==> config.mk <==
export PLATFORM = asap7
export DESIGN_NAME = truth_table_sweeper
export DESIGN_NICKNAME = d
export VERILOG_FILES = /design/src/rtl/truth_table_sweeper.sv
export SDC_FILE = /design/constraint.sdc
export NUM_CORES = 1
export LEC_CHECK = 0
export ABC_AREA = 1
export BUFFER_PORTS_ARGS = -buffer_cell BUFx3_ASAP7_75t_R
export CORE_MARGIN = 1.2
export CORE_UTILIZATION = 58
export CORNER = WC
export CTS_CLUSTER_DIAMETER = 50
export DETAILED_ROUTE_END_ITERATION = 12
export PLACE_DENSITY = 0.81
export RECOVER_POWER = 100
export SYNTH_ARGS = -nofsm -noshare
export SYNTH_HDL_FRONTEND = slang
export SYNTH_SLANG_ARGS = --single-unit
==> constraint.sdc <==
# times in ps, capacitances in fF
create_clock -name clk -period 560 [get_ports clk]
set_clock_uncertainty 20 [all_clocks]
set_input_delay 84 -clock clk [delete_from_list [all_inputs] [get_ports clk]]
set_output_delay 84 -clock clk [all_outputs]
set_load 2 [all_outputs]
==> src/rtl/truth_table_sweeper.sv <==
// Exhaustive truth-table sweeper: steps {A,B,C} through 0..7, samples two implementations
// of the same 3-input function, counts disagreements and compares both tables to EXPECTED.
module truth_table_sweeper #(
    parameter int unsigned SETTLE   = 1,
    parameter logic [7:0]  EXPECTED = 8'h51
) (
    input  logic       clk,
    input  logic       reset,
    input  logic       start,
    input  logic       y_gate,
    input  logic       y_op,
    output logic [2:0] abc,
    output logic       busy,
    output logic       done,
    output logic       pass,
    output logic [3:0] mismatch_count,
    output logic [7:0] tt_gate,
    output logic [7:0] tt_op
);

    typedef enum logic [1:0] {IDLE, WAIT, SAMPLE, DONE} state_t;

    localparam logic [3:0] LAST_CNT = 4'(SETTLE - 1);

    state_t     state, stateNext;
    logic [2:0] index;
    logic [3:0] settleCnt;
    logic [7:0] ttGateNext, ttOpNext;

    always_ff @(posedge clk or posedge reset) begin
        if (reset) state <= IDLE;
        else       state <= stateNext;
    end

    always_comb begin
        stateNext = state;
        case (state)
            IDLE:    if (start) stateNext = WAIT;
            WAIT:    if (settleCnt == LAST_CNT) stateNext = SAMPLE;
            SAMPLE:  stateNext = (index == 3'd7) ? DONE : WAIT;
            DONE:    stateNext = IDLE;
            default: stateNext = IDLE;
        endcase
    end

    always_comb begin
        busy = (state == WAIT) || (state == SAMPLE);
        done = (state == DONE);
    end

    // Tables including the current sample, so pass is valid in the DONE cycle itself.
    always_comb begin
        ttGateNext        = tt_gate;
        ttOpNext          = tt_op;
        ttGateNext[index] = y_gate;
        ttOpNext[index]   = y_op;
    end

    always_ff @(posedge clk or posedge reset) begin
        if (reset) begin
            abc            <= '0;
            index          <= '0;
            settleCnt      <= '0;
            pass           <= 1'b0;
            mismatch_count <= '0;
            tt_gate        <= '0;
            tt_op          <= '0;
        end else begin
            case (state)
                IDLE: begin
                    if (start) begin
                        abc            <= '0;
                        index          <= '0;
                        settleCnt      <= '0;
                        pass           <= 1'b0;
                        mismatch_count <= '0;
                        tt_gate        <= '0;
                        tt_op          <= '0;
                    end
                end
                WAIT: begin
                    if (settleCnt == LAST_CNT) settleCnt <= '0;
                    else                       settleCnt <= settleCnt + 4'd1;
                end
                SAMPLE: begin
                    tt_gate <= ttGateNext;
                    tt_op   <= ttOpNext;
                    if (y_gate != y_op) mismatch_count <= mismatch_count + 4'd1;
                    if (index == 3'd7) begin
                        pass <= (ttGateNext == EXPECTED) && (ttOpNext == EXPECTED);
                    end else begin
                        index <= index + 3'd1;
                        abc   <= abc + 3'd1;
                    end
                end
                default: ;
            endcase
        end
    end

endmodule

==> asap7_excerpts/config.mk <==
# Some lines of asap7/config.mk
# A value set with ?= is a default, which the design's own settings replace.
export DONT_USE_CELLS          = *x1p*_ASAP7* *xp*_ASAP7*
export DONT_USE_CELLS          += SDF* ICG*
export PLACE_DENSITY ?= 0.60
export MIN_ROUTING_LAYER       ?= M2
export MIN_CLK_ROUTING_LAYER   ?= M4
export MAX_ROUTING_LAYER       ?= M7
==> asap7_excerpts/tech.lef <==
# Some lines of asap7/lef/asap7_tech_1x_201209.lef
LAYER M1
  TYPE ROUTING ;
  DIRECTION VERTICAL ;
  PITCH 0.036 ;
  WIDTH 0.018 ;
END M1
LAYER M2
  TYPE ROUTING ;
  DIRECTION HORIZONTAL ;
  WIDTH 0.018 ;
  PITCH 0.045 0.036 ;
END M2
LAYER M3
  TYPE ROUTING ;
  DIRECTION VERTICAL ;
  PITCH 0.036 ;
  WIDTH 0.018 ;
END M3
LAYER M4
  TYPE ROUTING ;
  DIRECTION HORIZONTAL ;
  PITCH 0.048 ;
  WIDTH 0.024 ;
END M4
LAYER M5
  TYPE ROUTING ;
  DIRECTION VERTICAL ;
  PITCH 0.048 ;
  WIDTH 0.024 ;
END M5
LAYER M6
  TYPE ROUTING ;
  DIRECTION HORIZONTAL ;
  PITCH 0.064 ;
  WIDTH 0.032 ;
END M6
LAYER M7
  TYPE ROUTING ;
  DIRECTION VERTICAL ;
  PITCH 0.064 ;
  WIDTH 0.032 ;
  TYPE ROUTING ;
  DIRECTION VERTICAL ;
END M7
# Some lines of asap7/lef/asap7sc7p5t_28_R_1x_220121a.lef
SITE asap7sc7p5t
  CLASS CORE ;
  SIZE 0.054 BY 0.270 ;
END asap7sc7p5t
==> asap7_excerpts/setRC.tcl <==
# Some lines of asap7/setRC.tcl
# Resistance in kohm and capacitance in fF, per um of wire. Final timing uses extracted values instead.
set_layer_rc -layer M2 -resistance 4.62311E-02 -capacitance 1.84542E-01
set_layer_rc -layer M3 -resistance 3.63251E-02 -capacitance 1.53955E-01
set_layer_rc -layer M4 -resistance 2.03083E-02 -capacitance 1.89434E-01
set_layer_rc -layer M5 -resistance 1.93005E-02 -capacitance 1.71593E-01
set_layer_rc -layer M6 -resistance 1.18619E-02 -capacitance 1.76146E-01
set_layer_rc -layer M7 -resistance 1.25311E-02 -capacitance 1.47030E-01
set_wire_rc -signal -resistance 3.23151E-02 -capacitance 1.73323E-01
set_wire_rc -clock -resistance 5.13971E-02 -capacitance 1.44549E-01
==> asap7_excerpts/cells.lib <==
/* Parts of the Liberty data used for synthesis and timing (excerpt, values as in the source).
   Cells: for some kinds of gate, the type with the most instances after synthesis (run 1). It also
   covers part of the worst setup path after synthesis (run 1). Delay tables are given for some arcs
   of that path, cut to the rows and columns near its slews and loads. Where several tables fit an
   arc's edges, the slowest sets its delay; tables that set no delay on this path are left out. All
   files have the units and conditions of the first. Other cells, attributes and tables are omitted.
   */
/* asap7/lib/NLDM/asap7sc7p5t_INVBUF_RVT_SS_nldm_220122.lib.gz */
library (asap7sc7p5t_INVBUF_RVT_SS_nldm_211120) {
  delay_model : table_lookup;
  capacitive_load_unit (1,ff);
  leakage_power_unit : "1pW";
  time_unit : "1ps";
  voltage_unit : "1V";
  nom_temperature : 100;
  nom_voltage : 0.63;
  operating_conditions (PVT_0P63V_100C) {
    process : 1;
    temperature : 100;
    voltage : 0.63;
  }
  lu_table_template (delay_template_7x7_x1) {
    variable_1 : input_net_transition;
    variable_2 : total_output_net_capacitance;
  }
  cell (INVx1_ASAP7_75t_R) {
    area : 0.04374;
    leakage_power () {
      value : 707.158;
    }
    pin (Y) {
      direction : output;
      function : "!A";
    }
    pin (A) {
      direction : input;
      capacitance : 0.578766;
    }
  }
  cell (INVx3_ASAP7_75t_R) {
    area : 0.0729;
    pin (Y) {
      direction : output;
      function : "!A";
      timing () {
        related_pin : "A";
        timing_sense : negative_unate;
        timing_type : combinational;
        cell_rise (delay_template_7x7_x1) {
          index_1 ("40, 80, 160, 320");
          index_2 ("1.44, 2.88");
          values ( \
            "16.6741, 22.0196", \
            "21.7425, 29.1648", \
            "28.1855, 38.4913", \
            "36.462, 50.1739" \
          );
        }
      }
    }
    pin (A) {
      direction : input;
      capacitance : 1.64217;
    }
  }
}
/* asap7/lib/NLDM/asap7sc7p5t_OA_RVT_SS_nldm_211120.lib.gz */
library (asap7sc7p5t_OA_RVT_SS_nldm_211120) {
  lu_table_template (delay_template_7x7_x1) {
    variable_1 : input_net_transition;
    variable_2 : total_output_net_capacitance;
  }
  cell (OAI21x1_ASAP7_75t_R) {
    area : 0.11664;
    leakage_power () {
      value : 1909.21;
    }
    pin (Y) {
      direction : output;
      function : "(!A1 * !A2) + (!B)";
      timing () {
        related_pin : "A2";
        timing_sense : negative_unate;
        timing_type : combinational;
        cell_fall (delay_template_7x7_x1) {
          index_1 ("20, 40");
          index_2 ("2.88, 5.76, 11.52, 23.04");
          values ( \
            "24.5321, 37.1609, 62.2959, 112.46", \
            "29.7873, 42.5537, 67.5374, 117.713" \
          );
        }
      }
      timing () {
        related_pin : "B";
        timing_sense : negative_unate;
        timing_type : combinational;
        when : "(!A1 * A2)";
        cell_fall (delay_template_7x7_x1) {
          index_1 ("10, 20, 40");
          index_2 ("1.44, 2.88");
          values ( \
            "16.2643, 22.6897", \
            "19.6217, 26.0018", \
            "25.5968, 32.918" \
          );
        }
      }
    }
    pin (A1) {
      direction : input;
      capacitance : 1.02824;
    }
    pin (A2) {
      direction : input;
      capacitance : 0.874367;
    }
    pin (B) {
      direction : input;
      capacitance : 1.16756;
    }
  }
}
/* asap7/lib/NLDM/asap7sc7p5t_SEQ_RVT_SS_nldm_220123.lib */
library (asap7sc7p5t_SEQ_RVT_SS_nldm_220123) {
  lu_table_template (delay_template_7x7) {
    variable_1 : input_net_transition;
    variable_2 : total_output_net_capacitance;
  }
  cell (DFFASRHQNx1_ASAP7_75t_R) {
    area : 0.37908;
    leakage_power () {
      value : 4004.39;
    }
    pin (QN) {
      direction : output;
      function : "IQN";
      timing () {
        related_pin : "CLK";
        timing_sense : non_unate;
        timing_type : rising_edge;
        cell_fall (delay_template_7x7) {
          index_1 ("5, 10");
          index_2 ("2.88, 5.76, 11.52, 23.04");
          values ( \
            "103.894, 124.444, 157.11, 215.258", \
            "105.75, 126.286, 158.988, 217.08" \
          );
        }
      }
    }
    pin (CLK) {
      direction : input;
      capacitance : 0.433982;
    }
    pin (D) {
      direction : input;
      capacitance : 0.527811;
    }
    pin (RESETN) {
      direction : input;
      capacitance : 0.704025;
    }
    pin (SETN) {
      direction : input;
      capacitance : 1.02641;
    }
    ff (IQN,IQNN) {
      clear : "!SETN";
      clocked_on : "CLK";
      next_state : "!D";
      preset : "!RESETN";
    }
  }
}
/* asap7/lib/NLDM/asap7sc7p5t_SIMPLE_RVT_SS_nldm_211120.lib.gz */
library (asap7sc7p5t_SIMPLE_RVT_SS_nldm_211120) {
  lu_table_template (delay_template_7x7_x1) {
    variable_1 : input_net_transition;
    variable_2 : total_output_net_capacitance;
  }
  cell (AND3x2_ASAP7_75t_R) {
    area : 0.10206;
    pin (Y) {
      direction : output;
      function : "(A * B * C)";
      timing () {
        related_pin : "A";
        timing_sense : positive_unate;
        timing_type : combinational;
        cell_rise (delay_template_7x7_x1) {
          index_1 ("20, 40, 80");
          index_2 ("1.44, 2.88");
          values ( \
            "43.343, 49.9639", \
            "49.6849, 56.2925", \
            "60.5579, 67.3084" \
          );
        }
      }
    }
    pin (A) {
      direction : input;
      capacitance : 0.548068;
    }
    pin (B) {
      direction : input;
      capacitance : 0.509482;
    }
    pin (C) {
      direction : input;
      capacitance : 0.542222;
    }
  }
  cell (NAND2x1_ASAP7_75t_R) {
    area : 0.08748;
    leakage_power () {
      value : 1019.9;
    }
    pin (Y) {
      direction : output;
      function : "(!A) + (!B)";
      timing () {
        related_pin : "B";
        timing_sense : negative_unate;
        timing_type : combinational;
        cell_rise (delay_template_7x7_x1) {
          index_1 ("20, 40");
          index_2 ("0.72, 1.44");
          values ( \
            "17.548, 22.3197", \
            "23.1055, 29.3877" \
          );
        }
      }
    }
    pin (A) {
      direction : input;
      capacitance : 0.924899;
    }
    pin (B) {
      direction : input;
      capacitance : 0.924444;
    }
  }
  cell (OR3x1_ASAP7_75t_R) {
    area : 0.08748;
    pin (Y) {
      direction : output;
      function : "(A) + (B) + (C)";
      timing () {
        related_pin : "A";
        timing_sense : positive_unate;
        timing_type : combinational;
        cell_fall (delay_template_7x7_x1) {
          index_1 ("10, 20, 40");
          index_2 ("1.44, 2.88");
          values ( \
            "46.5391, 55.5728", \
            "48.7517, 57.772", \
            "54.2611, 63.2867" \
          );
        }
      }
    }
    pin (A) {
      direction : input;
      capacitance : 0.549179;
    }
    pin (B) {
      direction : input;
      capacitance : 0.510903;
    }
    pin (C) {
      direction : input;
      capacitance : 0.511424;
    }
  }
}
Use of the excerpt's cells after synthesis (run 1):

Instances and area
* INVx1: number 35, area of all instances 1.531 um^2
* DFFASRHQNx1: number 33, area of all instances 12.510 um^2
* NAND2x1: number 31, area of all instances 2.712 um^2
* OAI21x1: number 20, area of all instances 2.333 um^2
* OR3x1: number 4, area of all instances 0.350 um^2
* INVx3: number 3, area of all instances 0.219 um^2
* AND3x2: number 1, area of all instances 0.102 um^2
* types not in the excerpt (20): number 108, area of all instances 10.877 um^2
* all cells: number 235, area of all instances 30.633 um^2

Slew, load and delay along the worst setup path after synthesis (run 1):

Ideal clock, no wire load.

* path type: register to register
* launch clock arrival: 0.0 ps

Arc by arc
* DFFASRHQNx1: timing arc CLK to QN, edge in and out rise to fall, input transition 0.0 ps, load 6.11 fF, cell delay 124.6 ps, output arrival 124.6 ps
* INVx3: timing arc A to Y, edge in and out fall to rise, input transition 90.1 ps, load 2.34 fF, cell delay 27.4 ps, output arrival 152.0 ps
* OAI21x1: timing arc A2 to Y, edge in and out rise to fall, input transition 34.1 ps, load 7.23 fF, cell delay 47.4 ps, output arrival 199.3 ps
* INVx3: timing arc A to Y, edge in and out fall to rise, input transition 83.8 ps, load 2.81 fF, cell delay 29.2 ps, output arrival 228.6 ps
* OAI21x1: timing arc B to Y, edge in and out rise to fall, input transition 35.8 ps, load 2.70 fF, cell delay 30.6 ps, output arrival 259.1 ps
* OR3x1: timing arc A to Y, edge in and out fall to fall, input transition 36.6 ps, load 1.47 fF, cell delay 53.5 ps, output arrival 312.7 ps
* NAND2x1: timing arc B to Y, edge in and out fall to rise, input transition 27.2 ps, load 0.55 fF, cell delay 18.3 ps, output arrival 331.0 ps
* AND3x2: timing arc A to Y, edge in and out rise to rise, input transition 29.8 ps, load 0.53 fF, cell delay 42.3 ps, output arrival 373.2 ps

* arrival time: 373.2 ps
* data required time: 505.0 ps
* path slack: 131.8 ps

==> results of run 1 <==
## metal layers
| metal | routed length [um] | vias to the layer above |
|---|---|---|
| M1 | - | 820 |
| M2 | 202 | 1189 |
| M3 | 264 | 122 |
| M4 | 50 | 17 |
| M5 | 12 | 0 |
| M6 | 0 | 0 |
| M7 | 0 | - |
## layout make-up
type	count	area [sq um]
timing repair buffer	34	2.54
inverter	41	1.88
tie	33	1.44
fill	290	15.6
tap	52	1.52
sequential	33	12.5
clock buffer	6	0.569
multi-input combinational	139	14.4
## power by group
group          switching, mW  leakage [nW]  internal [mW]  total [mW]
combinational         0.0919           269         0.0545       0.147
sequential            0.0162          63.7         0.0625      0.0788
clock                 0.0167          8.96         0.0130      0.0297
total                  0.125           341          0.130       0.255
## how the worst min path moves through the flow
| stage | cells past startpoint | startpoint | slack [ps] | end |
|---|---|---|---|---|
| 2_1_floorplan | 1 | tt_op[4] | 68 | tt_op[4] |
| 6_report | 3 | start | 30 | settleCnt[0] |
| 4_1_cts | 3 | start | 28 | settleCnt[0] |
| 5_1_grt | 3 | start | 26 | settleCnt[0] |
| 3_5_place_dp | 1 | tt_op[4] | 78 | tt_op[4] |
| 3_3_place_gp | 1 | tt_op[4] | 80 | tt_op[4] |
## cells by family (layout without fill, tap and decap cells)
kind of cell	after synthesis	in the layout	share of synthesized area
other	1	33	0.00143
buffers and inverters	62	81	0.117
AO/OA/AOI/OAI	55	55	0.197
XOR/XNOR	2	2	0.0105
AND/OR/NAND/NOR	82	82	0.267
flip-flops	33	33	0.408
## state kept, by name, indices dropped and copies added (netlist names)
name	flops
abc	3
index	3
mismatch_count	4
pass	1
settleCnt	4
state	2
tt_gate	8
tt_op	8
## stage by stage
stage | std cells | total power [mW] | hold slack, ps | instance area, sq um
6_report | 338 | 0.255 | 29.9 | 34.8
5_1_grt | 338 | 0.267 | 25.8 | 34.8
4_1_cts | 338 | 0.263 | 27.5 | 35.4
3_5_place_dp | 332 | 0.234 | 78.1 | 34.9
3_3_place_gp | 332 | 0.232 | 79.5 | 34.9
2_1_floorplan | 267 | 0.209 | 68.5 | 32.0
## worst register-to-register path, stage by stage, from the launching register on
cell and delay [ps]:
DFFASRHQNx1 133, INVx2 30, NOR2x1 66, INVx4 42, NOR2x1 40, NOR2x2 25, INVx1 39, OR3x1 39
AND3x1 38
## layout by cell type (no fill, tap or decap), types with 2 or more instances in the layout
| cell type | netlist | routed |
|---|---|---|
| OR3x1 | 4 | 4 |
| XOR2x2 | 2 | 2 |
| BUFx2 | 19 | 35 |
| AND3x1 | 6 | 6 |
| NOR2x2 | 4 | 2 |
| OA21x2 | 3 | 3 |
| INVx1 | 35 | 38 |
| DFFASRHQNx1 | 33 | 33 |
| AOI21x1 | 3 | 3 |
| AND2x2 | 4 | 4 |
| NAND2x1 | 31 | 31 |
| OR4x1 | 2 | 2 |
| AO32x1 | 15 | 15 |
| BUFx3 | 1 | 4 |
| OAI21x1 | 20 | 20 |
| AO21x1 | 13 | 13 |
| NOR2x1 | 19 | 21 |
| NAND3x1 | 9 | 9 |
| TIEHIx1 | 1 | 33 |
==> results.md, run 1 <==
- Outcome: complete, but fails checks
- Violated checks: slew limit
- Initial cell density of the core: 0.608
- Nature of the critical path startpoint: register
- Worst Setup Path Type: register to output pin
- P&R area growth vs syn: 13.8%
- Reg-to-reg endpoint: abc[1]
- Largest net degree at the start of global routing: 34
- Crit path capture: busy
- Routed wire length: 530 um
- Synthesis-stage register bit count: 33
- Final number of hold-violating endpoints: 0
- CTS tree: built
- Vias per cell: 6.36
- DRC: 0
- Routing usage on M2: 0.166
- WP buf/inv: 3
- Top FF cell, synth: DFFASRHQNx1
- Ratio of cells with drive above 1 in the final layout: 0.199
- Top-Level Pins: 31
- CP Depth: 5
- Most frequent cell after synthesis: INVx1
- Clock sinks: 33
- Max-Cap Viols: 0
- DRT iter0 DRCs: 42
- Gr usage total: 0.0758
- GR Layer Usage M4: 0.0324
- Ys Warns: 1
- RePlAce Congestion: 0.540
- Avg Cell Area, Syn: 0.130 sq um
- Leakage power: 341 nW
- Cts hold-fix bufs: 0
- Row count: 26
- Top-area cell type share of the netlist area: 0.408
- Final Cycle Share: 0.919
- Ys async rst share: 1.00
- CTS Root Cell: BUFx2
- Vias in the first global route: 2000
- Die Area: 93.5 sq um
- Worst reg-to-reg setup slack: 60 ps
- Critical R2R Launch: state[0]
- Pins Over Slew Limit: 34
- Slowest stage delay, CP: 133 ps
- Final ANT Viol Nets: 0
- Worst R2R Path Depth: 8
- Cell Pwr Density: 7320 nW/um^2
- Final setup vio count: 0
- Post-Syn Area: 30.6 sq um
- First-pass GRT wire length: 892 um
- Crit path max fanout: 9
- Ant. Diodes: 0
- Grt M3 use: 0.148
- Pre-CTS WS: 97.0 ps
- Core Area: 50.4 sq um
- Crit-path cells: INVx2 > NOR2x1 > INVx4 > NAND2x1 > BUFx2
- Total CTS buffers: 5
- Netlist cell types: 27
- CP max-delay cell: DFFASRHQNx1
- Worst hold path type: input pin to register
- # Post-CTS Setup Buffers: 0
- Synth top area cells: DFFASRHQNx1 (41%), NAND2x1 (8.9%), OAI21x1 (7.6%)
- Sequential-to-total area share from yosys stat: 0.408
- DR pass1 iterations: 4
- Unrepaired setup endpoints after global routing: no
- Cell taking the most area after synthesis: DFFASRHQNx1
- Syn Inst Count: 235
- Delay-heaviest family, CP: flip-flops
- Die Height: 9.67 um
- Total grt overflow: 0
- Post-cts sizing count: 0
- Clock-pin slew on the worst setup and hold paths: 43 ps
- CP endpoint kind: output pin
- # H-tree levels: 2
- Skew-Pair Late Insertion Delay: 74 ps
- Worst-margin pin slew: 434 ps
- Port Buffer Count: 30
- Achievable Freq: 1.94 GHz
- CP startpoint: state[0]
- Vias post-DR: 2148
- Fin util: 0.691
- Clock Tree Buf Depth: 2
- Most Used Layer, Global Route: M2
- CP required: 456 ps
- Dpl hpwl: 414 um
- CP arrival: 411 ps
- Max-slew headroom: -0.356
- Final setup TNS: 0 ps
- Fin crit period: 515 ps
- Worst vdd ir: 2.13 mV
- Final worst slack: 45.4 ps
- DR WL/cell: 1.57 um
- Final nets: 292
- Commonest cells in the netlist: INVx1 (35), DFFASRHQNx1 (33), NAND2x1 (31)
- Die W: 9.67 um
No activity file was read; power rests on OpenSTA's default activity.
==> run 2: changes to the inputs <==
--- a/config.mk
+++ b/config.mk
@@ -9,4 +9,6 @@
 export BUFFER_PORTS_ARGS = -buffer_cell BUFx3_ASAP7_75t_R
+export CELL_PAD_IN_SITES_DETAIL_PLACEMENT = 0
+export CELL_PAD_IN_SITES_GLOBAL_PLACEMENT = 2
 export CORE_MARGIN = 1.2
-export CORE_UTILIZATION = 58
+export CORE_UTILIZATION = 38
 export CORNER = WC
@@ -14,3 +16,3 @@
 export DETAILED_ROUTE_END_ITERATION = 12
-export PLACE_DENSITY = 0.81
+export PLACE_DENSITY_LB_ADDON = 0.1
 export RECOVER_POWER = 100
==> constraint.sdc (replaced) <==
# times in ps, capacitances in fF
create_clock -name clk -period 560 [get_ports clk]
set_clock_uncertainty 20 [all_clocks]
set_input_delay 168 -clock clk [delete_from_list [all_inputs] [get_ports clk]]
set_output_delay 168 -clock clk [all_outputs]
set_load 2 [all_outputs]
==> results.md, run 2 (same netlist as run 1, synthesis figures left out) <==
- Max-Cap Viols: 0 (unchanged)
- Final setup vio count: 0 (unchanged)
- Switch Pwr: 130 uW (+4.4%)
- Row count: 32 (+23%)
- Placed insts: 345 (+3.9%)
- Port Buffer Count: 30 (unchanged)
- WP buf/inv: 2 (-1)
- Die Height: 11.4 um (+18%)
- Worst Setup Path Type: register to output pin
- Outcome: complete, but fails checks
- CTS tree: built
- Slowest stage delay, CP: 129 ps (-4 ps)
- # H-tree levels: 2 (unchanged)
- Violated checks: slew limit
- Routed wire length: 602 um (+14%)
- Dpl hpwl: 456 um (+10%)
- Worst hold path type: register to register
- Crit-path cells: NOR2x2 > INVx4 > NAND2x1 > BUFx3
- Clock Tree Buf Depth: 2 (unchanged)
- Achievable Freq: 1.85 GHz (-4.7%)
- DR pass1 iterations: 2 (-2)
- CTS Root Cell: BUFx2
- Design area: 35.7 sq um (+2.4%)
- Switching share of total power: 0.491 (+0.00183)
- Worst reg-to-reg setup slack: 58 ps (-2 ps)
- Gr usage total: 0.0608 (-0.0150)
- Final Cycle Share: 0.964 (+0.0451)
- Vias post-DR: 2090 (-2.7%)
- Fin crit period: 540 ps (+25.3 ps)
- M2 wire length: 258 um (+28%)
- Worst vdd ir: 1.48 mV (-30%)
- Ratio of cells with drive above 1 in the final layout: 0.219 (+0.0199)
- HP Start: tt_op[4]
- CP arrival: 352 ps (-59 ps)
- Skew-Pair Late Insertion Delay: 79 ps (+6 ps)
- Worst R2R Path Depth: 7 (-1)
- CP required: 372 ps (-84 ps)
- Worst hold slack: 76.2 ps (+46.3 ps)
- Cell Pwr Density: 7430 nW/um^2 (+1.5%)
- DRT iter0 DRCs: 40 (-4.8%)
- Initial cell density of the core: 0.398 (-0.210)
- Leakage power: 350 nW (+2.6%)
- Vias in the first global route: 2014 (+0.70%)
- Worst Hold Path Cells: 1 (-2)
- Total grt overflow: 0 (unchanged)
- Core Area: 77.0 sq um (+53%)
- Seq pwr share: 0.288 (-0.021)
- Clock-pin slew on the worst setup and hold paths: 57 ps (+14 ps)
- Die Area: 129 sq um (+39%)
- WL M4: 40 um (-20%)
- Final number of hold-violating endpoints: 0 (unchanged)
- FILL cells: 457 (+58%)
- Largest net degree at the start of global routing: 34 (unchanged)
- Pwr Total: 265 uW (+4.0%)
- Finished Layout Cells: 356 (+5.3%)
- Critical R2R Launch: index[0]
- Nature of the critical path startpoint: register
- Pins Over Slew Limit: 34 (unchanged)
- Reg-to-reg endpoint: abc[2]
- Total CTS buffers: 5 (unchanged)
- Comb pwr share: 0.581 (+0.006)
- Placed Area: 35.3 sq um (+1.2%)
- Commonest cells after routing, fill and taps aside: INVx1 (37), BUFx2 (37), DFFASRHQNx1 (33), TIEHIx1 (33), NAND2x1 (32)
- Die W: 11.4 um (+18%)
- P&R area growth vs syn: 16.5%
- Delay-heaviest family, CP: flip-flops
- Ant. Diodes: 0 (unchanged)
- DRC: 0 (unchanged)
- RePlAce Congestion: 0.529 (-2.0%)
- DR WL/cell: 1.69 um (+7.8%)
- Top-Level Pins: 31 (unchanged)
- Internal power: 135 uW (+3.6%)
- Final setup TNS: 0 ps (unchanged)
- Worst-margin pin slew: 447 ps (+13.1 ps)
- Max-slew headroom: -0.397 (-0.0410)
- Vias per cell: 5.87 (-7.6%)
- Final ANT Viol Nets: 0 (unchanged)
- Crit path max fanout: 9 (unchanged)
- CP max-delay cell: DFFASRHQNx1
- Final nets: 296 (+1.4%)
- First-pass GRT wire length: 988 um (+11%)
- Unrepaired setup endpoints after global routing: no
- M3 wire len: 284 um (+7.6%)
- CP endpoint kind: output pin
- Cts hold-fix bufs: 0 (unchanged)
- Clock power share: 0.130 (+0.014)
- Biggest regs: tt_gate: 8 flops, tt_op: 8 flops
- Hold endpoint: tt_op[4]
- Clock sinks: 33 (unchanged)
## run 2: cell count changes in the layout (fill, tap and decap cells not counted), sizes merged
cell  before  now
BUF       40   44
INV       41   43
## run 2: layout make-up
cell class	instances	area (sq um)	share of cell area
clock buffers	6	0.569	0.0159
clock inverters	2	0.146	0.00408
inverters	41	1.91	0.0535
multi-input cells	139	14.4	0.403
flip-flops and latches	33	12.5	0.350
well taps	64	1.87	0.0523
tie cells	33	1.44	0.0404
repair buffers	38	2.86	0.0801
## run 2: power groups by stage
stage	combinational [mW]	sequential [mW]	clock, mW
6_report	0.154	0.0765	0.0346
3_3_place_gp	0.158	0.0793	0
4_1_cts	0.159	0.0773	0.0353
2_1_floorplan	0.132	0.0771	0
5_1_grt	0.165	0.0781	0.0369
3_5_place_dp	0.158	0.0794	0
## run 2: metrics by stage
| stage | setup WS, ps | util |
|---|---|---|
| floorplan | 125 | - |
| global placement | 81.5 | 0.458 |
| detailed placement | 75.1 | 0.458 |
| CTS | 8.96 | 0.469 |
| global route | 0.718 | 0.464 |
| finish | 20.1 | 0.464 |
## run 2: routing by layer
metal	part of all wire	up-vias	global-route usage
M7	0	-	0
M6	0	0	0
M5	0.032	0	0.0171
M4	0.066	22	0.0222
M3	0.47	77	0.113
M2	0.43	1161	0.145
M1	-	830	-
## run 2: worst max-delay path by stage
stage          startpoint                 to  cells past startpoint
2_1_floorplan       start  mismatch_count[2]                      6
3_3_place_gp        start  mismatch_count[2]                      7
3_5_place_dp     state[1]  mismatch_count[2]                      7
4_1_cts          state[0]               busy                      5
5_1_grt          state[1]               busy                      4
6_report         state[1]               busy                      4
## run 2: timing repair
item                                    CTS  global route
setup buffers                             1             2
endpoints found under the setup margin    1             1
gates resized for setup                   0             1
